===== config.mk =====
export PLATFORM = ihp-sg13g2
export DESIGN_NAME = ddr_rx_word_collector_flat
export DESIGN_NICKNAME = d
export VERILOG_FILES = /design/src/rtl/ddr_rx_word_collector_if.sv /design/src/rtl/ddr_rx_word_collector.sv /design/src/flat_wrapper.sv
export SDC_FILE = /design/constraint.sdc
export NUM_CORES = 1
export LEC_CHECK = 0
export ABC_AREA = 1
export BUFFER_PORTS_ARGS = -buffer_cell sg13g2_buf_2
export CAP_MARGIN = 30
export CORE_UTILIZATION = 55
export DETAILED_ROUTE_END_ITERATION = 8
export MAX_ROUTING_LAYER = Metal4
export PLACE_DENSITY = 0.83
export SLEW_MARGIN = 20
export SYNTH_ARGS = -nofsm -noshare
export SYNTH_HDL_FRONTEND = slang
export SYNTH_SLANG_ARGS = --single-unit

===== constraint.sdc =====
create_clock -name i_sys_clk -period 3.6 [get_ports i_sys_clk]
set_input_delay 0 -clock i_sys_clk [delete_from_list [all_inputs] [get_ports i_sys_clk]]
set_output_delay 0 -clock i_sys_clk [all_outputs]
set_load 0.005 [all_outputs]

===== src/rtl/ddr_rx_word_collector_if.sv =====
// Handshake/data bundle between the CCC handler path and the RX word collector.
// master drives framing, byte stream and pops; slave is the collector.
interface ddr_rx_word_collector_if #(
    parameter int FIFO_AW = 3
);
    logic                 i_frame_start;
    logic                 i_frame_end;
    logic [7:0]           i_rx_data;
    logic                 i_rx_data_valid;
    logic                 i_rx_error;
    logic                 i_rd_en;
    logic [15:0]          o_rd_data;
    logic                 o_fifo_empty;
    logic                 o_fifo_full;
    logic [FIFO_AW:0]     o_word_count;
    logic                 o_overflow;
    logic                 o_odd_byte;
    logic                 o_frame_error;
    logic                 o_frame_done;

    modport master (
        output i_frame_start, i_frame_end, i_rx_data,
        output i_rx_data_valid, i_rx_error, i_rd_en,
        input  o_rd_data, o_fifo_empty, o_fifo_full,
        input  o_word_count, o_overflow, o_odd_byte,
        input  o_frame_error, o_frame_done
    );

    modport slave (
        input  i_frame_start, i_frame_end, i_rx_data,
        input  i_rx_data_valid, i_rx_error, i_rd_en,
        output o_rd_data, o_fifo_empty, o_fifo_full,
        output o_word_count, o_overflow, o_odd_byte,
        output o_frame_error, o_frame_done
    );
endinterface


===== src/rtl/ddr_rx_word_collector.sv =====
// HDR-DDR RX word collector: pairs MSB/LSB bytes into 16-bit words in a show-ahead FIFO.
// Optional RX_COLLECT_PAD_EN: unpaired MSB at frame close is written as {msb,8'h00}.
module ddr_rx_word_collector #(
    parameter int FIFO_AW = 3
) (
    input  logic                    i_sys_clk,
    input  logic                    i_sys_rst,
    ddr_rx_word_collector_if.slave  bus
);
    localparam int DEPTH_I = 1 << FIFO_AW;
    localparam logic [FIFO_AW:0] DEPTH = {1'b1, {FIFO_AW{1'b0}}};

    typedef enum logic [1:0] {
        IDLE,
        WAIT_MSB,
        WAIT_LSB,
        DONE
    } state_t;

    state_t               state_q;
    state_t               state_n;
    logic [7:0]           msb_q;
    logic [15:0]          mem [DEPTH_I];
    logic [FIFO_AW-1:0]   wr_ptr;
    logic [FIFO_AW-1:0]   rd_ptr;
    logic [FIFO_AW:0]     count_q;
    logic                 ovf_q;
    logic                 odd_q;
    logic                 err_q;

    logic                 clr;
    logic                 msb_ld;
    logic                 push_req;
    logic [15:0]          push_data;
    logic                 set_odd;
    logic                 set_err;
    logic                 full;
    logic                 empty;
    logic                 pop;
    logic                 push_ok;

    assign full    = (count_q == DEPTH);
    assign empty   = (count_q == '0);
    assign pop     = bus.i_rd_en && !empty;
    assign push_ok = push_req && (!full || pop);

    // Framing state register.
    always_ff @(posedge i_sys_clk or negedge i_sys_rst) begin
        if (!i_sys_rst) state_q <= IDLE;
        else            state_q <= state_n;
    end

    // Next state and per-cycle actions; a byte arriving with frame_end is consumed first.
    always_comb begin
        state_n   = state_q;
        clr       = 1'b0;
        msb_ld    = 1'b0;
        push_req  = 1'b0;
        push_data = 16'h0000;
        set_odd   = 1'b0;
        set_err   = 1'b0;
        if (bus.i_frame_start) begin
            clr     = 1'b1;
            state_n = WAIT_MSB;
        end else begin
            unique case (state_q)
                IDLE: begin
                    state_n = IDLE;
                end
                WAIT_MSB: begin
                    set_err = bus.i_rx_error;
                    if (bus.i_rx_data_valid) begin
                        msb_ld = 1'b1;
                        if (bus.i_frame_end) begin
                            set_odd = 1'b1;
                            state_n = DONE;
`ifdef RX_COLLECT_PAD_EN
                            push_req  = 1'b1;
                            push_data = {bus.i_rx_data, 8'h00};
`endif
                        end else begin
                            state_n = WAIT_LSB;
                        end
                    end else if (bus.i_frame_end) begin
                        state_n = DONE;
                    end
                end
                WAIT_LSB: begin
                    set_err = bus.i_rx_error;
                    if (bus.i_rx_data_valid) begin
                        push_req  = 1'b1;
                        push_data = {msb_q, bus.i_rx_data};
                        state_n   = bus.i_frame_end ? DONE : WAIT_MSB;
                    end else if (bus.i_frame_end) begin
                        set_odd = 1'b1;
                        state_n = DONE;
`ifdef RX_COLLECT_PAD_EN
                        push_req  = 1'b1;
                        push_data = {msb_q, 8'h00};
`endif
                    end
                end
                DONE: begin
                    state_n = IDLE;
                end
            endcase
        end
    end

    // Pending MSB byte of the word being assembled.
    always_ff @(posedge i_sys_clk or negedge i_sys_rst) begin
        if (!i_sys_rst)  msb_q <= 8'h00;
        else if (msb_ld) msb_q <= bus.i_rx_data;
    end

    // Sticky frame status, cleared when a new frame opens.
    always_ff @(posedge i_sys_clk or negedge i_sys_rst) begin
        if (!i_sys_rst) begin
            ovf_q <= 1'b0;
            odd_q <= 1'b0;
            err_q <= 1'b0;
        end else if (clr) begin
            ovf_q <= 1'b0;
            odd_q <= 1'b0;
            err_q <= 1'b0;
        end else begin
            if (push_req && !push_ok) ovf_q <= 1'b1;
            if (set_odd)              odd_q <= 1'b1;
            if (set_err)              err_q <= 1'b1;
        end
    end

    // Word storage; contents reset so the show-ahead head reads zero out of reset.
    always_ff @(posedge i_sys_clk or negedge i_sys_rst) begin
        if (!i_sys_rst) begin
            for (int i = 0; i < DEPTH_I; i++) mem[i] <= 16'h0000;
        end else if (push_ok && !clr) begin
            mem[wr_ptr] <= push_data;
        end
    end

    // Pointers and occupancy; push+pop leaves the count unchanged.
    always_ff @(posedge i_sys_clk or negedge i_sys_rst) begin
        if (!i_sys_rst) begin
            wr_ptr  <= '0;
            rd_ptr  <= '0;
            count_q <= '0;
        end else if (clr) begin
            wr_ptr  <= '0;
            rd_ptr  <= '0;
            count_q <= '0;
        end else begin
            if (push_ok) wr_ptr <= wr_ptr + 1'b1;
            if (pop)     rd_ptr <= rd_ptr + 1'b1;
            if (push_ok && !pop)      count_q <= count_q + 1'b1;
            else if (!push_ok && pop) count_q <= count_q - 1'b1;
        end
    end

    assign bus.o_rd_data     = mem[rd_ptr];
    assign bus.o_fifo_empty  = empty;
    assign bus.o_fifo_full   = full;
    assign bus.o_word_count  = count_q;
    assign bus.o_overflow    = ovf_q;
    assign bus.o_odd_byte    = odd_q;
    assign bus.o_frame_error = err_q;
    assign bus.o_frame_done  = (state_q == DONE);
endmodule


===== src/flat_wrapper.sv =====
// flat-port wrapper written by rule: the top's interface ports become plain ports
module ddr_rx_word_collector_flat 
#(
    parameter int FIFO_AW = 3
)
  (i_sys_clk, i_sys_rst, bus_i_frame_start, bus_i_frame_end, bus_i_rx_data, bus_i_rx_data_valid, bus_i_rx_error, bus_i_rd_en, bus_o_rd_data, bus_o_fifo_empty, bus_o_fifo_full, bus_o_word_count, bus_o_overflow, bus_o_odd_byte, bus_o_frame_error, bus_o_frame_done);
  ddr_rx_word_collector_if #(.FIFO_AW(FIFO_AW)) bus_i ();
  input  logic i_sys_clk;
  input  logic i_sys_rst;
  input wire logic [$bits(bus_i.i_frame_start)-1:0] bus_i_frame_start;
  input wire logic [$bits(bus_i.i_frame_end)-1:0] bus_i_frame_end;
  input wire logic [$bits(bus_i.i_rx_data)-1:0] bus_i_rx_data;
  input wire logic [$bits(bus_i.i_rx_data_valid)-1:0] bus_i_rx_data_valid;
  input wire logic [$bits(bus_i.i_rx_error)-1:0] bus_i_rx_error;
  input wire logic [$bits(bus_i.i_rd_en)-1:0] bus_i_rd_en;
  output wire logic [$bits(bus_i.o_rd_data)-1:0] bus_o_rd_data;
  output wire logic [$bits(bus_i.o_fifo_empty)-1:0] bus_o_fifo_empty;
  output wire logic [$bits(bus_i.o_fifo_full)-1:0] bus_o_fifo_full;
  output wire logic [$bits(bus_i.o_word_count)-1:0] bus_o_word_count;
  output wire logic [$bits(bus_i.o_overflow)-1:0] bus_o_overflow;
  output wire logic [$bits(bus_i.o_odd_byte)-1:0] bus_o_odd_byte;
  output wire logic [$bits(bus_i.o_frame_error)-1:0] bus_o_frame_error;
  output wire logic [$bits(bus_i.o_frame_done)-1:0] bus_o_frame_done;
  assign bus_i.i_frame_start = bus_i_frame_start;
  assign bus_i.i_frame_end = bus_i_frame_end;
  assign bus_i.i_rx_data = bus_i_rx_data;
  assign bus_i.i_rx_data_valid = bus_i_rx_data_valid;
  assign bus_i.i_rx_error = bus_i_rx_error;
  assign bus_i.i_rd_en = bus_i_rd_en;
  assign bus_o_rd_data = bus_i.o_rd_data;
  assign bus_o_fifo_empty = bus_i.o_fifo_empty;
  assign bus_o_fifo_full = bus_i.o_fifo_full;
  assign bus_o_word_count = bus_i.o_word_count;
  assign bus_o_overflow = bus_i.o_overflow;
  assign bus_o_odd_byte = bus_i.o_odd_byte;
  assign bus_o_frame_error = bus_i.o_frame_error;
  assign bus_o_frame_done = bus_i.o_frame_done;
  ddr_rx_word_collector #(.FIFO_AW(FIFO_AW)) u_core (.i_sys_clk(i_sys_clk), .i_sys_rst(i_sys_rst), .bus(bus_i));
endmodule

===== ihp-sg13g2_excerpts/config.mk =====
# Excerpt of ihp-sg13g2/config.mk
# A value set with ?= is a default, which the design's own settings replace.
export DONT_USE_CELLS += \
sg13g2_lgcp_1 \
sg13g2_sighold \
sg13g2_slgcp_1 \
sg13g2_dfrbp_2
export CORE_MARGIN ?= 17.5
export PLACE_DENSITY ?= 0.65
export MIN_ROUTING_LAYER    ?= Metal2
export MAX_ROUTING_LAYER    ?= Metal5

===== ihp-sg13g2_excerpts/tech.lef =====
# Excerpt of ihp-sg13g2/lef/sg13g2_tech.lef
LAYER Metal1
  TYPE ROUTING ;
  DIRECTION HORIZONTAL ;
  PITCH 0.42 ;
  WIDTH 0.16 ;
END Metal1
LAYER Metal2
  TYPE ROUTING ;
  DIRECTION VERTICAL ;
  PITCH 0.48 ;
  WIDTH 0.20 ;
END Metal2
LAYER Metal3
  TYPE ROUTING ;
  DIRECTION HORIZONTAL ;
  PITCH 0.42 ;
  WIDTH 0.20 ;
END Metal3
LAYER Metal4
  TYPE ROUTING ;
  DIRECTION VERTICAL ;
  PITCH 0.48 ;
  WIDTH 0.20 ;
END Metal4
LAYER Metal5
  TYPE ROUTING ;
  DIRECTION HORIZONTAL ;
  PITCH 0.42 ;
  WIDTH 0.20 ;
END Metal5
# Excerpt of ihp-sg13g2/lef/sg13g2_stdcell.lef
SITE CoreSite
  CLASS CORE ;
  SIZE 0.48 BY 3.78 ;
END CoreSite

===== ihp-sg13g2_excerpts/setRC.tcl =====
# Excerpt of ihp-sg13g2/setRC.tcl
# Resistance in kohm and capacitance in pF, per um of wire. Final timing uses extracted values instead.
set_layer_rc -layer Metal2 -resistance 2.53519E-03 -capacitance 1.69121E-04
set_layer_rc -layer Metal3 -resistance 1.54329E-03 -capacitance 1.82832E-04
set_layer_rc -layer Metal4 -resistance 6.31424E-04 -capacitance 1.66454E-04
set_layer_rc -layer Metal5 -resistance 6.84051E-04 -capacitance 8.57431E-05
set_wire_rc -signal -resistance 2.07259E-03 -capacitance 1.73072E-04
set_wire_rc -clock -resistance 2.48603E-03 -capacitance 1.44812E-04

===== ihp-sg13g2_excerpts/cells.lib =====
/* Parts of the Liberty data used for synthesis and timing (excerpt, values as in the source).
   Cells: for some kinds of gate, the type with the most total area after synthesis of run 1. Some
   cells of the worst setup path after layout of run 1 are included. Delay tables are given for some
   arcs of that path. Where several tables fit an arc's edges, the slowest sets its delay; tables
   that set no delay on this path are left out. Further tables are examples, with their first few
   index points only. Other cells, attributes and tables are omitted. */
/* ihp-sg13g2/lib/sg13g2_stdcell_typ_1p20V_25C.lib */
library (sg13g2_stdcell_typ_1p20V_25C) {
  delay_model : table_lookup;
  capacitive_load_unit (1,pf);
  leakage_power_unit : "1pW";
  time_unit : "1ns";
  voltage_unit : "1V";
  nom_temperature : 25;
  nom_voltage : 1.2;
  operating_conditions (sg13g2_stdcell_typ_1p20V_25C) {
    process : 1;
    temperature : 25;
    voltage : 1.2;
  }
  power_lut_template (POWER_7x7ds1) {
    variable_1 : input_transition_time;
    variable_2 : total_output_net_capacitance;
  }
  lu_table_template (TIMING_DELAY_7x7ds1) {
    variable_1 : input_net_transition;
    variable_2 : total_output_net_capacitance;
  }
  power_lut_template (passive_POWER_7x1ds1) {
    variable_1 : input_transition_time;
  }
  cell (sg13g2_a21oi_1) {
    area : 9.072;
    cell_leakage_power : 114.477;
    pin (Y) {
      direction : "output";
      function : "!((A1*A2)+B1)";
    }
    pin (A1) {
      direction : "input";
      capacitance : 0.00301392;
    }
    pin (A2) {
      direction : "input";
      capacitance : 0.00304949;
    }
    pin (B1) {
      direction : "input";
      capacitance : 0.00287829;
    }
  }
  cell (sg13g2_a221oi_1) {
    area : 14.5152;
    pin (Y) {
      direction : "output";
      function : "!((A1*A2)+(B1*B2)+C1)";
      timing () {
        related_pin : "B1";
        timing_sense : negative_unate;
        timing_type : combinational;
        when : "(A1 * !A2 * B2 * !C1)";
        cell_rise (TIMING_DELAY_7x7ds1) {
          index_1 ("0.0186, 0.0966, 0.174, 0.3294, 0.6408, 1.263, 2.5074");
          index_2 ("0.001, 0.0234, 0.039, 0.0648, 0.108, 0.18, 0.3");
          values ( \
            "0.0954356, 0.296232, 0.433787, 0.660945, 1.04095, 1.67418, 2.72955", \
            "0.122105, 0.32595, 0.464102, 0.691878, 1.0722, 1.70558, 2.76193", \
            "0.141586, 0.351917, 0.490416, 0.718543, 1.0994, 1.73289, 2.78956", \
            "0.169938, 0.40228, 0.54362, 0.772564, 1.15366, 1.78748, 2.84372", \
            "0.207464, 0.48954, 0.64349, 0.881386, 1.26593, 1.90095, 2.95675", \
            "0.254606, 0.618826, 0.801697, 1.06937, 1.4767, 2.12261, 3.17955", \
            "0.323366, 0.80188, 1.03714, 1.36095, 1.83484, 2.5348, 3.6255" \
          );
        }
      }
    }
    pin (A1) {
      direction : "input";
      capacitance : 0.00296655;
    }
    pin (A2) {
      direction : "input";
      capacitance : 0.00300247;
    }
    pin (B1) {
      direction : "input";
      capacitance : 0.00292453;
    }
    pin (B2) {
      direction : "input";
      capacitance : 0.00302059;
    }
    pin (C1) {
      direction : "input";
      capacitance : 0.0028559;
    }
  }
  cell (sg13g2_buf_2) {
    area : 9.072;
    pin (X) {
      direction : "output";
      function : "A";
      timing () {
        related_pin : "A";
        timing_sense : positive_unate;
        timing_type : combinational;
        cell_fall (TIMING_DELAY_7x7ds1) {
          index_1 ("0.0186, 0.0966, 0.174, 0.3294, 0.6408, 1.263, 2.5074");
          index_2 ("0.001, 0.0468, 0.078, 0.1296, 0.216, 0.36, 0.6");
          values ( \
            "0.0610477, 0.122568, 0.157706, 0.215185, 0.311077, 0.470558, 0.736255", \
            "0.0973287, 0.160149, 0.195372, 0.252816, 0.348678, 0.508213, 0.773823", \
            "0.121182, 0.185907, 0.221283, 0.278717, 0.374545, 0.533945, 0.799671", \
            "0.154834, 0.224317, 0.259635, 0.317004, 0.4127, 0.572011, 0.837483", \
            "0.200369, 0.278554, 0.314848, 0.371552, 0.466412, 0.625818, 0.890958", \
            "0.25536, 0.348347, 0.386094, 0.442896, 0.537948, 0.696205, 0.961124", \
            "0.323575, 0.436744, 0.478766, 0.539276, 0.635419, 0.794093, 1.05872" \
          );
        }
      }
    }
    pin (A) {
      direction : "input";
      capacitance : 0.00261926;
    }
  }
  cell (sg13g2_dfrbpq_1) {
    area : 48.9888;
    cell_leakage_power : 510.516;
    pin (Q) {
      direction : "output";
      function : "IQ";
    }
    pin (CLK) {
      direction : "input";
      capacitance : 0.00276968;
      internal_power () {
        rise_power (passive_POWER_7x1ds1) {
          index_1 ("0.0186, 0.0966, 0.174");
          values ( \
            "0.0110468, 0.0106605, 0.0106869" \
          );
        }
      }
    }
    pin (D) {
      direction : "input";
      capacitance : 0.00141962;
    }
    pin (RESET_B) {
      direction : "input";
      capacitance : 0.00508666;
    }
    ff (IQ,IQN) {
      clear : "RESET_B'";
      clocked_on : "CLK";
      next_state : "D";
    }
  }
  cell (sg13g2_mux2_1) {
    area : 18.144;
    pin (X) {
      direction : "output";
      function : "(!S*A0)+(S*A1)";
      timing () {
        related_pin : "S";
        timing_sense : negative_unate;
        timing_type : combinational;
        when : "(A0 * !A1)";
        cell_fall (TIMING_DELAY_7x7ds1) {
          index_1 ("0.0186, 0.0966, 0.174, 0.3294, 0.6408, 1.263, 2.5074");
          index_2 ("0.001, 0.0234, 0.039, 0.0648, 0.108, 0.18, 0.3");
          values ( \
            "0.138607, 0.204684, 0.240811, 0.299048, 0.395457, 0.555442, 0.821987", \
            "0.171992, 0.237997, 0.274246, 0.332492, 0.428918, 0.58914, 0.855724", \
            "0.193266, 0.259153, 0.295551, 0.353757, 0.450214, 0.610351, 0.876965", \
            "0.223782, 0.289763, 0.326061, 0.384371, 0.480781, 0.640974, 0.90745", \
            "0.268417, 0.334422, 0.370815, 0.429111, 0.525507, 0.685743, 0.952196", \
            "0.330238, 0.396961, 0.433315, 0.491585, 0.588106, 0.748273, 1.01484", \
            "0.412935, 0.481315, 0.517845, 0.576458, 0.672935, 0.833431, 1.0999" \
          );
        }
      }
    }
    pin (A0) {
      direction : "input";
      capacitance : 0.00278055;
    }
    pin (A1) {
      direction : "input";
      capacitance : 0.00288461;
    }
    pin (S) {
      direction : "input";
      capacitance : 0.00505031;
    }
  }
  cell (sg13g2_nand2_1) {
    area : 7.2576;
    cell_leakage_power : 81.2456;
    pin (Y) {
      direction : "output";
      function : "!(A*B)";
    }
    pin (A) {
      direction : "input";
      capacitance : 0.00288593;
    }
    pin (B) {
      direction : "input";
      capacitance : 0.00297812;
    }
  }
  cell (sg13g2_o21ai_1) {
    area : 9.072;
    cell_leakage_power : 126.64;
    pin (Y) {
      direction : "output";
      function : "!((A1+A2)*B1)";
      internal_power () {
        related_pin : "B1";
        rise_power (POWER_7x7ds1) {
          index_1 ("0.0186, 0.0966");
          index_2 ("0.001, 0.0234");
          values ( \
            "0.00172614, 0.00224959", \
            "0.00156982, 0.00200902" \
          );
        }
      }
    }
    pin (A1) {
      direction : "input";
      capacitance : 0.00337155;
    }
    pin (A2) {
      direction : "input";
      capacitance : 0.0033406;
    }
    pin (B1) {
      direction : "input";
      capacitance : 0.00320963;
    }
  }
}

# Cells and area after synthesis of run 1, for the excerpt's cell types
# synth_cells_by_type
cell	n	area_um2
dfrbpq_1	151	7397.3
o21ai_1	132	1197.5
nand2_1	141	1023.3
a21oi_1	58	526.2
a221oi_1	24	348.4
mux2_1	10	181.4
buf_2	16	145.2
types not in the excerpt (20)	227	1882.7
total	759	12702.0

# Slew, load and delay along the final worst setup path of run 1
# With extracted wires. A load is pins plus wire; the timer also models wire resistance, so a delay can differ from the table's value at that load.
# layout_path_start
path_type	register to output
launch_clock_arrival_ns	0.3657
# layout_arcs
cell	pins	edge_in_out	wire_delay_in_ns	in_slew_ns	output_load_pF	cell_delay_ns
dfrbpq_1	CLK->Q	rise->rise	0.0000	0.0267	0.0248	0.2292
buf_1	A->X	rise->rise	0.0001	0.1064	0.0456	0.2131
buf_1	A->X	rise->rise	0.0007	0.1905	0.0480	0.2422
buf_1	A->X	rise->rise	0.0014	0.2009	0.0398	0.2216
buf_1	A->X	rise->rise	0.0004	0.1677	0.0351	0.2015
mux2_1	S->X	rise->fall	0.0006	0.1492	0.0055	0.1997
a221oi_1	B1->Y	fall->rise	0.0001	0.0414	0.0053	0.1419
a22oi_1	B2->Y	rise->fall	0.0000	0.1396	0.0046	0.0873
buf_2	A->X	fall->fall	0.0001	0.0742	0.0077	0.0960
# layout_path_end
t_arrival_ns	2.0016
required_ns	3.6000
setup_slack_ns	1.5984

==> key figures, run 1 <==
Floorplan
  – Effective utilization at floorplan: 56.8%
  – Boundary pin count: between 40 and 50
  – Die area: around 35000 µm²
  – Die Ht: roughly 190 µm
  – Chip width: 187 µm
  – Core Rows: 39
  – Tap Cells: 0
  – Floorplan core area: 22400 µm²

Clock network
  – Clock root buffer: sg13g2_buf_8
  – Worst-path clk slew: 0.03 ns
  – Deepest level of the CTS H-tree: 5
  – Clock network latency to the later pin of the worst-skew pair: about 0.37 ns
  – Clock tree from TritonCTS: done
  – Number of clock sinks: approximately 150
  – Maximum buffer depth of the clock tree: 3
  – Number of clock buffers inserted by TritonCTS: 49
  – Post-cts repair resize count: 0

Timing
  – Hold violation count in the final report: 0
  – Worst-case headroom to the max-slew limit: 85.8%
  – Pins over their fanout limit: 1
  – Number of pins with negative max-slew slack in the final report: 0
  – # setup viols final: 0
  – Highest Clock Rate: about 500 MHz
  – Least setup slack across all paths after layout: 1.60 ns
  – Final hold slack: 0.199 ns
  – Summed negative setup slack over all endpoints: 0 ns
  – Unrepaired setup endpoints after global routing: false
  – Minimum period implied by the final worst setup slack: 2.00 ns
  – Worst clock skew on the final layout: 0.00737 ns
  – Slew @ Worst Pin: 0.355 ns
  – Period Utilization, post-route: between 50% and 60%

Power and ir drop
  – Leak Pwr: 573 nW
  – Largest vdd supply drop: 4.13 mV
  – Total chip power: around 0.0047 W
  – Power per cell area: 311 nW/µm²

Yosys
  – Largest family of logic cells by synthesized area: compound AO/OA/AOI/OAI gates
  – Post-Syn Nets: 774
  – Syn Inst Count: 759
  – Ranking of synthesized cells by area: sg13g2_dfrbpq_1, sg13g2_o21ai_1, sg13g2_nand2_1
  – Cell type contributing the most total cell area after synthesis: sg13g2_dfrbpq_1
  – Fraction of the mapped netlist area in compound gates: 18.0%
  – Average footprint of a synthesized cell: 16.7 µm²
  – Share of synthesized area occupied by flip-flops and latches: between 50% and 60%
  – Simple logic cell fraction of the synthesized area: between 10% and 20%
  – Area share of xor/xnor cells in the synthesized design: 0.114%
  – Multiplexer area fraction after synthesis: 1.43%
  – Count of unique library cells instantiated by Yosys: 27
  – Fraction of synthesized cell area taken by the top area cell type: around 58%
  – Netlist area before placement: 12700 µm²
  – Number of flip-flops and latches in the synthesized netlist: 151
  – Yosys warns: 1

Outcome
  – Violated checks: fanout limit
  – Status: finished with violations

Final layout
  – Final Non-Filler Cells: 911
  – Leading cell type in the layout, fill and taps excluded: sg13g2_dfrbpq_1
  – Signed area change from the synthesized netlist to the final layout: 18.6%
  – Net count of the finished layout: just over 900
  – Share of final-layout standard cells stronger than drive strength 1: between 10 and 15%
  – Top library cells by usage in the layout, fill and taps aside: sg13g2_dfrbpq_1, sg13g2_nand2_1, sg13g2_o21ai_1, sg13g2_buf_1, sg13g2_inv_1
  – Inserted Diodes: 0

Min path
  – Hold Path Sink: u_core.msb_q[5]$_DFFE_PN0P_
  – Hold path startpoint: bus_i_rx_data[5]
  – Hold path depth: 4
  – Worst hold path type: primary input to register

Routing
  – Router iterations before antenna repair: 4
  – Starting DRT DRC Count: around 560
  – Residual antenna-violating net count after detailed routing: 0
  – Number of vias after detailed routing: 6258
  – Total wirelength of the detailed-routed design: around 26 mm
  – DRC violation count after routing: 0
  – Vias per Instance: roughly 7
  – WL/cell: 28.9 µm

GRT
  – Overall global routing resource usage: 14.5%
  – Pin count of the biggest net entering global routing: 17
  – First-pass GRT wire length: 42.1 mm
  – Sum of overflow across all layers after global routing: 0
  – Initial antenna violation count: 0
  – Number of global-route vias before repair: 6167

Critical path
  – Largest fanout on the critical path: 8
  – Startpoint kind of the worst setup timing path: register
  – Register-to-register path setup slack: between 1.5 and 2 ns
  – Crit. End Element: output port
  – RR Startpoint: u_core.state_q[1]$_DFF_PN0_
  – RR Endpoint: u_core.mem[10]$_DFFE_PN0P_
  – WP data arrival: 2.00 ns
  – Required time at the endpoint of the critical path: 3.60 ns
  – Depth of the worst register-to-register path: 11
  – Worst Setup Path Type: register to output port

Placed design
  – Cells after DPL: 832
  – Worst setup slack after placement: ~1.9 ns
  – Final weighted congestion in routability-driven placement: ~0.57
  – Detailed placer's ending HPWL: between 15 and 20 mm
  – Total of buffers placed on input and output ports: 40

Run
  – Max_cap viols: 0
## synthesized netlist by cell type
library cell and number:
sg13g2_nor4_1 2, sg13g2_o21ai_1 132, sg13g2_nor2_1 52, sg13g2_a221oi_1 24
sg13g2_nor2b_2 2, sg13g2_or2_1 1, sg13g2_nand3_1 21, sg13g2_nor3_1 3
sg13g2_inv_1 54, sg13g2_a21oi_1 58, sg13g2_inv_2 1, sg13g2_nor2b_1 3
sg13g2_xnor2_1 1, sg13g2_nand2b_1 26, sg13g2_dfrbpq_1 151, sg13g2_and2_1 2
sg13g2_nand2_2 2, sg13g2_a21o_1 2, sg13g2_inv_4 1, sg13g2_a22oi_1 17
sg13g2_nor2_2 3, sg13g2_buf_2 16, sg13g2_nand2_1 141, sg13g2_mux2_1 10
sg13g2_buf_8 6, sg13g2_buf_1 26, sg13g2_buf_4 2
## power by group
group | internal [W] | switching, W
combinational | 0.000168 | 0.000250
sequential | 0.00233 | 0.0000292
clock | 0.00132 | 0.000580
total | 0.00383 | 0.000859
## state kept, by name, indices dropped and copies added (netlist names)
| name | cells |
|---|---|
| u_core.bus.o_word_count | 4 |
| u_core.bus.o_overflow | 1 |
| u_core.bus.o_odd_byte | 1 |
| u_core.msb_q | 8 |
| u_core.state_q | 2 |
| u_core.wr_ptr | 3 |
| u_core.rd_ptr | 3 |
| u_core.bus.o_frame_error | 1 |
| u_core.mem | 128 |
## logic make-up after synthesis
family	after synthesis
buf+inv	106
xor+xnor	1
flops	151
compound gates	233
simple gates	258
mux	10
## per-stage QoR
stage / cell area, µm² / util [%]
floorplan: 12700 / -
global placement: 13200 / 58.9
detailed placement: 13200 / 58.9
CTS: 15100 / 67.3
global route: 15100 / 67.3
finish: 15100 / 67.3
## repair_timing
| item | 4_1_cts | 5_1_grt |
|---|---|---|
| hold buffers | 21 | 0 |
| setup buffers | 0 | 0 |
| endpoints found under the hold margin | 25 | 0 |
## per-layer routing
layer	global-route usage, %	vias up	share of wire (%)	wire (µm)
Metal5	-	-	0	0
Metal4	0.911	0	6.8	1780
Metal3	14.7	277	40	10600
Metal2	27.6	2988	53	14000
Metal1	-	2993	-	-
## critical path, cell delays in order (launching register included)
cell and delay (ns):
sg13g2_dfrbpq_1 0.23, sg13g2_buf_1 0.21, sg13g2_buf_1 0.24, sg13g2_buf_1 0.22, sg13g2_buf_1 0.20, sg13g2_mux2_1 0.20
sg13g2_a221oi_1 0.14, sg13g2_a22oi_1 0.09, sg13g2_buf_2 0.10
## worst max-delay path by stage
stage,startpoint,to,slack [ns]
after global routing,u_core.rd_ptr[0]$_DFFE_PN0P_,bus_o_rd_data[11],1.42
after detailed placement,u_core.state_q[0]$_DFF_PN0_,u_core.mem[10]$_DFFE_PN0P_,1.88
after floorplan,u_core.state_q[1]$_DFF_PN0_,u_core.mem[2]$_DFFE_PN0P_,2.37
after global placement,u_core.state_q[1]$_DFF_PN0_,u_core.mem[10]$_DFFE_PN0P_,2.00
final,u_core.rd_ptr[0]$_DFFE_PN0P_,bus_o_rd_data[11],1.60
after CTS,u_core.rd_ptr[0]$_DFFE_PN0P_,bus_o_rd_data[11],1.59
## cell type report
type	instances	area, µm²
flip-flops and latches	151	7400
repair buffers	144	1310
fillers	989	7300
clock inverters	9	49.0
inverters	56	312
multi-input cells	502	4490
clock buffers	49	1500
Note: power is estimated with default switching activity, not from simulation.
==> run 2, diff against run 1 <==
clock period = 1.9 ns   (was 3.6 ns; I/O delays follow)
==> run 2 against run 1 <==
  * The flow still finishes with violations (fanout limit)
  * Hold slack better by 0.019 ns
  * Cell area up 0.78%
  * Clock skew up 0.0071 ns
  * Core utilization up 0.53 points
  * First-iteration DRC count down 13%
  * Sequential share of layout area down 0.38 points
  * Combinational power up 91%
  * Clock-buffer cell count unchanged
  * Critical endpoint is now bus_o_rd_data[13]
  * Largest cell class unchanged
  * Largest power group unchanged
==> key figures, run 2 (synthesis gave the netlist of run 1 again) <==
Power and ir drop
  – Power per cell area: 586 nW/µm² (+88%)
  – Largest vdd supply drop: 6.81 mV (+65%)
  – Leak Pwr: 568 nW (-0.78%)
  – Total chip power: 0.00889 W (+90%)

Outcome
  – Status: finished with violations
  – Violated checks: fanout limit

Floorplan
  – Core Rows: 39 (unchanged)
  – Die area: 35000 µm² (unchanged)
  – Effective utilization at floorplan: 56.8% (unchanged)
  – Tap Cells: 0 (unchanged)
  – Boundary pin count: 41 (unchanged)
  – Die Ht: 187 µm (unchanged)
  – Chip width: 187 µm (unchanged)
  – Floorplan core area: 22400 µm² (unchanged)

Clock network
  – Clock tree from TritonCTS: done
  – Number of clock buffers inserted by TritonCTS: 49 (unchanged)
  – Number of clock sinks: 151 (unchanged)
  – Clock network latency to the later pin of the worst-skew pair: 0.38 ns (about the same)
  – Deepest level of the CTS H-tree: 5 (unchanged)
  – Maximum buffer depth of the clock tree: 3 (unchanged)
  – Clock root buffer: sg13g2_buf_8
  – Worst-path clk slew: 0.02 ns (about the same)

Routing
  – Router iterations before antenna repair: 5 (+1)
  – WL/cell: 28.9 µm (about the same)
  – Metal3 wire len: 10.9 mm (+2.7%)
  – Number of vias after detailed routing: 6368 (+1.8%)
  – Wire length the detailed router placed on Metal2: 13.9 mm (-0.34%)
  – Vias per Instance: 6.90 (+0.43%)
  – WL Metal4: 1.88 mm (+5.2%)
  – DRC violation count after routing: 0 (unchanged)
  – Residual antenna-violating net count after detailed routing: 0 (unchanged)
  – Starting DRT DRC Count: 489 (-13%)
  – Total wirelength of the detailed-routed design: 26.7 mm (+1.2%)

Timing
  – Worst clock skew on the final layout: 0.0145 ns (+0.00711 ns)
  – Highest Clock Rate: 579 MHz
  – Worst-case headroom to the max-slew limit: 83.7% (-2.1 points)
  – Number of pins with negative max-slew slack in the final report: 0 (unchanged)
  – Minimum period implied by the final worst setup slack: between 1.5 and 2 ns
  – Summed negative setup slack over all endpoints: 0 ns (unchanged)
  – Final hold slack: 0.217 ns (+0.0185 ns)
  – Period Utilization, post-route: 91.0%
  – Unrepaired setup endpoints after global routing: false
  – Hold violation count in the final report: 0 (unchanged)
  – Pins over their fanout limit: 1 (unchanged)
  – Slew @ Worst Pin: 0.408 ns (+0.0533 ns)
  – # setup viols final: 0 (unchanged)

Final layout
  – Final Non-Filler Cells: 923 (+1.3%)
  – Share of final-layout standard cells stronger than drive strength 1: 11.7% (+0.94 points)
  – Net count of the finished layout: 931 (+1.3%)
  – Final standard cell area without fillers: 15200 µm² (+0.78%)
  – Largest register FFs: 128 (unchanged)
  – Top reg by flops: u_core.mem
  – Inserted Diodes: 0 (unchanged)
  – Leading cell type in the layout, fill and taps excluded: sg13g2_dfrbpq_1
  – Signed area change from the synthesized netlist to the final layout: 19.5%
  – Top library cells by usage in the layout, fill and taps aside: sg13g2_dfrbpq_1, sg13g2_nand2_1, sg13g2_o21ai_1, sg13g2_buf_1, sg13g2_inv_1

Critical path
  – Worst Setup Path Type: register to output port
  – Slowest stage cell on the critical path: sg13g2_dfrbpq_1
  – Critical-path cell list: buf_1 -> inv_1 -> buf_1 -> nand2b_1 -> nand3_1 -> a21oi_1 -> buf_2
  – Required time at the endpoint of the critical path: 1.90 ns (-1.70 ns)
  – Startpoint kind of the worst setup timing path: register
  – WP data arrival: 1.73 ns (-0.27 ns)
  – Cell with the most instances on the worst path: sg13g2_buf_1
  – Crit. End Element: output port
  – Crit path largest cell delay: 0.24 ns (about the same)
  – Largest fanout on the critical path: 8 (unchanged)
  – Depth of the worst register-to-register path: 10 (-1)

Placed design
  – Placed Area: 13300 µm² (+0.87%)
  – Detailed placer's ending HPWL: 18.6 mm (+0.31%)
  – Total of buffers placed on input and output ports: 40 (unchanged)
  – Cells after DPL: 844 (+1.4%)
  – Final weighted congestion in routability-driven placement: 0.559 (-2.6%)

GRT
  – Pin count of the biggest net entering global routing: 17 (unchanged)
  – First-pass GRT wire length: 42.6 mm (+1.3%)
  – Initial antenna violation count: 0 (unchanged)
  – Sum of overflow across all layers after global routing: 0 (unchanged)
  – Number of global-route vias before repair: 6243 (+1.2%)
  – Overall global routing resource usage: 14.6% (+0.16 points)

Min path
  – Worst hold path type: primary input to register
  – Hold path depth: 4 (unchanged)

Run
  – Max_cap viols: 0 (unchanged)
[run 2: cell types whose count changed in the layout (fill, tap and decap cells not counted), sizes merged]
cell  delta
buf     +12
[run 2: timing repair]
action | 4_1_cts | 5_1_grt
hold buffers | 21 | 0
setup endpoints to repair | 0 | 6
setup buffers | 0 | 0
hold endpoints to repair | 22 | 0
resized for setup | 0 | 1
[run 2: path summary, 6_finish.rpt]
kind                                                    from                           to  slack, ns
worst max-delay path            u_core.rd_ptr[0]$_DFFE_PN0P_            bus_o_rd_data[13]       0.17
worst min-delay path                        bus_i_rx_data[2]  u_core.msb_q[2]$_DFFE_PN0P_       0.22
worst min register to register    u_core.mem[88]$_DFFE_PN0P_   u_core.mem[88]$_DFFE_PN0P_       0.29
worst max register to register   u_core.state_q[1]$_DFF_PN0_   u_core.mem[75]$_DFFE_PN0P_       0.29
max in group asynchronous                          i_sys_rst   u_core.mem[75]$_DFFE_PN0P_       0.89
min in group asynchronous                          i_sys_rst   u_core.mem[89]$_DFFE_PN0P_       0.37
[run 2: final cells by class]
type	instances	area, µm²
clock inverters	9	49.0
inverters	56	312
flip-flops and latches	151	7400
clock buffers	49	1500
multi-input cells	502	4490
repair buffers	156	1420
fillers	983	7180
[run 2: power breakdown]
part / internal (W) / switching [W]
clock: 0.00251 / 0.00110
combinational: 0.000321 / 0.000477
sequential: 0.00442 / 0.0000546
[run 2: routing by layer]
layer	track usage, %	share of wire [%]
Metal5	-	0
Metal4	0.218	7.0
Metal3	15.7	41
Metal2	27.6	52
[run 2: critical path, delay by kind of cell, from the launching register on]
kind / cells / cell delay [ns]
AOI/OAI and AO/OA: 1 / 0.18
buffers and inverters: 4 / 0.77
DFF: 1 / 0.24
and+or+nand+nor: 2 / 0.18
[run 2: through the flow]
stage | utilization, % | setup WS, ns
after floorplan | - | 0.665
after global placement | 59.4 | 0.426
after detailed placement | 59.4 | 0.384
after CTS | 67.9 | 0.104
after global routing | 67.9 | 0.00330
final | 67.9 | 0.171
==> run 3, diff against run 2 <==
CORE_UTILIZATION = 54   (was 55)
PLACE_DENSITY = 0.85   (was 0.83)
clock period = 1.5 ns   (was 1.9 ns; I/O delays follow)
==> run 3 against run 2 <==
  * First-iteration DRC count decreased by 17%
  * Register-to-register slack got worse by 0.20 ns
  * Highest routed layer unchanged
  * The flow still finishes with violations (fanout limit)
  * Core utilization decreased by 0.60 points
==> key figures, run 3 (synthesis gave the netlist of run 1 again) <==
Outcome
  – Status: finished with violations
  – Violated checks: fanout limit

GRT
  – Initial antenna violation count: 0 (unchanged)
  – Metal2 global-route usage: 24.8% (-2.9 points)
  – Overall global routing resource usage: 13.6% (-0.98 points)
  – Gr busiest metal: Metal2
  – Number of global-route vias before repair: 6089 (-2.5%)
  – GR Layer Usage Metal4: 0.175% (-0.043 points)
  – First-pass GRT wire length: 40.8 mm (-4.3%)
  – Metal3 Usage GRT: 15.4% (-0.28 points)
  – Sum of overflow across all layers after global routing: 0 (unchanged)
  – Pin count of the biggest net entering global routing: 17 (unchanged)

Clock network
  – Number of clock sinks: 151 (unchanged)
  – Clock network latency to the later pin of the worst-skew pair: 0.37 ns (about the same)
  – Deepest level of the CTS H-tree: 5 (unchanged)
  – Maximum buffer depth of the clock tree: 3 (unchanged)
  – Clock tree from TritonCTS: done
  – Worst-path clk slew: 0.03 ns (about the same)
  – Number of clock buffers inserted by TritonCTS: 49 (unchanged)
  – Clock root buffer: sg13g2_buf_8

Routing
  – Starting DRT DRC Count: 406 (-17%)
  – Total wirelength of the detailed-routed design: 26.3 mm (-1.6%)
  – DRC violation count after routing: 0 (unchanged)
  – Router iterations before antenna repair: 5 (unchanged)
  – WL/cell: 27.7 µm (-4.3%)
  – Residual antenna-violating net count after detailed routing: 0 (unchanged)
  – Number of vias after detailed routing: 6233 (-2.1%)
  – Vias per Instance: 6.57 (-4.8%)

Floorplan
  – Core Rows: 40 (+2.6%)
  – Die Ht: 188 µm (+0.75%)
  – Die area: 35500 µm² (+1.5%)
  – Chip width: 188 µm (+0.75%)
  – Boundary pin count: 41 (unchanged)
  – Effective utilization at floorplan: 55.0% (-1.8 points)
  – Floorplan core area: 23100 µm² (+3.2%)
  – Tap Cells: 0 (unchanged)

Timing
  – Period Utilization, post-route: 95.8%
  – Pins over their fanout limit: 1 (unchanged)
  – # setup viols final: 0 (unchanged)
  – Slew @ Worst Pin: 0.280 ns (-0.128 ns)
  – Worst clock skew on the final layout: 0.00819 ns (-0.00629 ns)
  – Least setup slack across all paths after layout: 0.0629 ns (-0.109 ns)
  – Number of pins with negative max-slew slack in the final report: 0 (unchanged)
  – Highest Clock Rate: 696 MHz
  – Hold violation count in the final report: 0 (unchanged)
  – Worst-case headroom to the max-slew limit: 88.8% (+5.1 points)
  – Minimum period implied by the final worst setup slack: 1.44 ns
  – Unrepaired setup endpoints after global routing: true

Final layout
  – Inserted Diodes: 0 (unchanged)
  – Core Util, Final: 67.3% (-0.60 points)
  – Leading cell type in the layout, fill and taps excluded: sg13g2_dfrbpq_1
  – Signed area change from the synthesized netlist to the final layout: 22.2%
  – Final standard cell area without fillers: 15500 µm² (+2.3%)
  – Net count of the finished layout: 957 (+2.8%)
  – Largest register FFs: 128 (unchanged)
  – Top library cells by usage in the layout, fill and taps aside: sg13g2_dfrbpq_1, sg13g2_nand2_1, sg13g2_o21ai_1, sg13g2_buf_1, sg13g2_buf_2
  – Top reg by flops: u_core.mem
  – Share of final-layout standard cells stronger than drive strength 1: 15.7% (+4.0 points)

Critical path
  – Required time at the endpoint of the critical path: 1.50 ns (-0.40 ns)
  – WP data arrival: 1.44 ns (-0.29 ns)
  – Critical-path cell list: buf_2 -> buf_1 -> o21ai_1 -> a21oi_1 -> a221oi_1 -> o21ai_1 -> buf_2
  – Crit. End Element: output port
  – Worst Setup Path Type: register to output port
  – Largest fanout on the critical path: 8 (unchanged)
  – Slowest stage cell on the critical path: sg13g2_dfrbpq_2
  – Crit path largest cell delay: 0.24 ns (about the same)
  – Startpoint kind of the worst setup timing path: register

Run
  – Max_cap viols: 0 (unchanged)

Power and ir drop
  – Largest vdd supply drop: 15.6 mV (+130%)
  – Leak Pwr: 594 nW (+4.6%)
  – Power per cell area: 726 nW/µm² (+24%)

Placed design
  – Placed Area: 13500 µm² (+1.5%)
  – Final weighted congestion in routability-driven placement: 0.612 (+9.5%)
  – Total of buffers placed on input and output ports: 40 (unchanged)
  – Worst setup slack after placement: 0.0353 ns (-0.349 ns)
  – Detailed placer's ending HPWL: 18.4 mm (-1.4%)

Min path
  – Worst hold path type: primary input to asynchronous set/reset pin
==> run 3: changes by cell type in the layout (fill, tap and decap cells not counted), moves of 2 or more <==
cell | before | now
sg13g2_buf_8 | 33 | 37
sg13g2_buf_1 | 86 | 79
sg13g2_buf_2 | 47 | 71
sg13g2_dlygate4sd3_1 | 21 | 18
sg13g2_inv_1 | 63 | 61
sg13g2_buf_4 | 2 | 10
sg13g2_inv_2 | 1 | 3
==> run 3: worst paths after layout <==
check,startpoint,end,slack [ns],cells after the start
max in group asynchronous,i_sys_rst,u_core.msb_q[0]$_DFFE_PN0P_,1.05,3
worst min register to register,u_core.mem[55]$_DFFE_PN0P_,u_core.mem[55]$_DFFE_PN0P_,0.29,2
worst min-delay path,i_sys_rst,u_core.mem[102]$_DFFE_PN0P_,0.08,2
worst max register to register,u_core.state_q[0]$_DFF_PN0_,u_core.msb_q[0]$_DFFE_PN0P_,0.09,8
min in group i_sys_clk,bus_i_rx_data[6],u_core.msb_q[6]$_DFFE_PN0P_,0.19,4
worst max-delay path,u_core.rd_ptr[0]$_DFFE_PN0P_,bus_o_rd_data[14],0.06,7
==> run 3: timing repair <==
action,CTS,global route
hold endpoints to repair,21,0
resized for setup,8,28
endpoints found under the setup margin,15,91
hold buffers,18,0
gates cloned,0,0
pin swaps,0,11
setup buffers,0,10
==> run 3: metal layers <==
metal   wire length, µm  part of all wire, %
Metal4             1370                  5.2
Metal2            13500                   51
Metal5                0                    0
Metal3            11400                   43
==> run 3: area by class of cell <==
type | count | area, µm²
Clock buffer | 49 | 1500
Multi-Input combinational cell | 502 | 4510
Clock inverter | 9 | 49.0
Sequential cell | 151 | 7400
Fill cell | 1035 | 7550
Inverter | 56 | 316
Timing Repair Buffer | 182 | 1750
==> run 3: worst max-delay path: cells and delay by family, from the launching register on <==
family / cells / cell delay [ns]
buf+inv: 3 / 0.41
compound gates: 4 / 0.41
flops: 1 / 0.24
==> run 3: power by group <==
| part | switching [W] | internal (W) |
|---|---|---|
| clock | 0.00138 | 0.00318 |
| sequential | 0.0000676 | 0.00560 |
| combinational | 0.000594 | 0.000444 |
==> run 3: metrics by stage <==
step                      TNS [ns]  hold WS, ns  cells  power (W)
after detailed placement         0        0.190    863    0.00663
after global routing       -0.0710       0.0732    949     0.0116
after CTS                        0       0.0628    939     0.0112
final                            0       0.0768    949     0.0113
after global placement           0        0.187    863    0.00661
after floorplan                  0       0.0970    759    0.00622
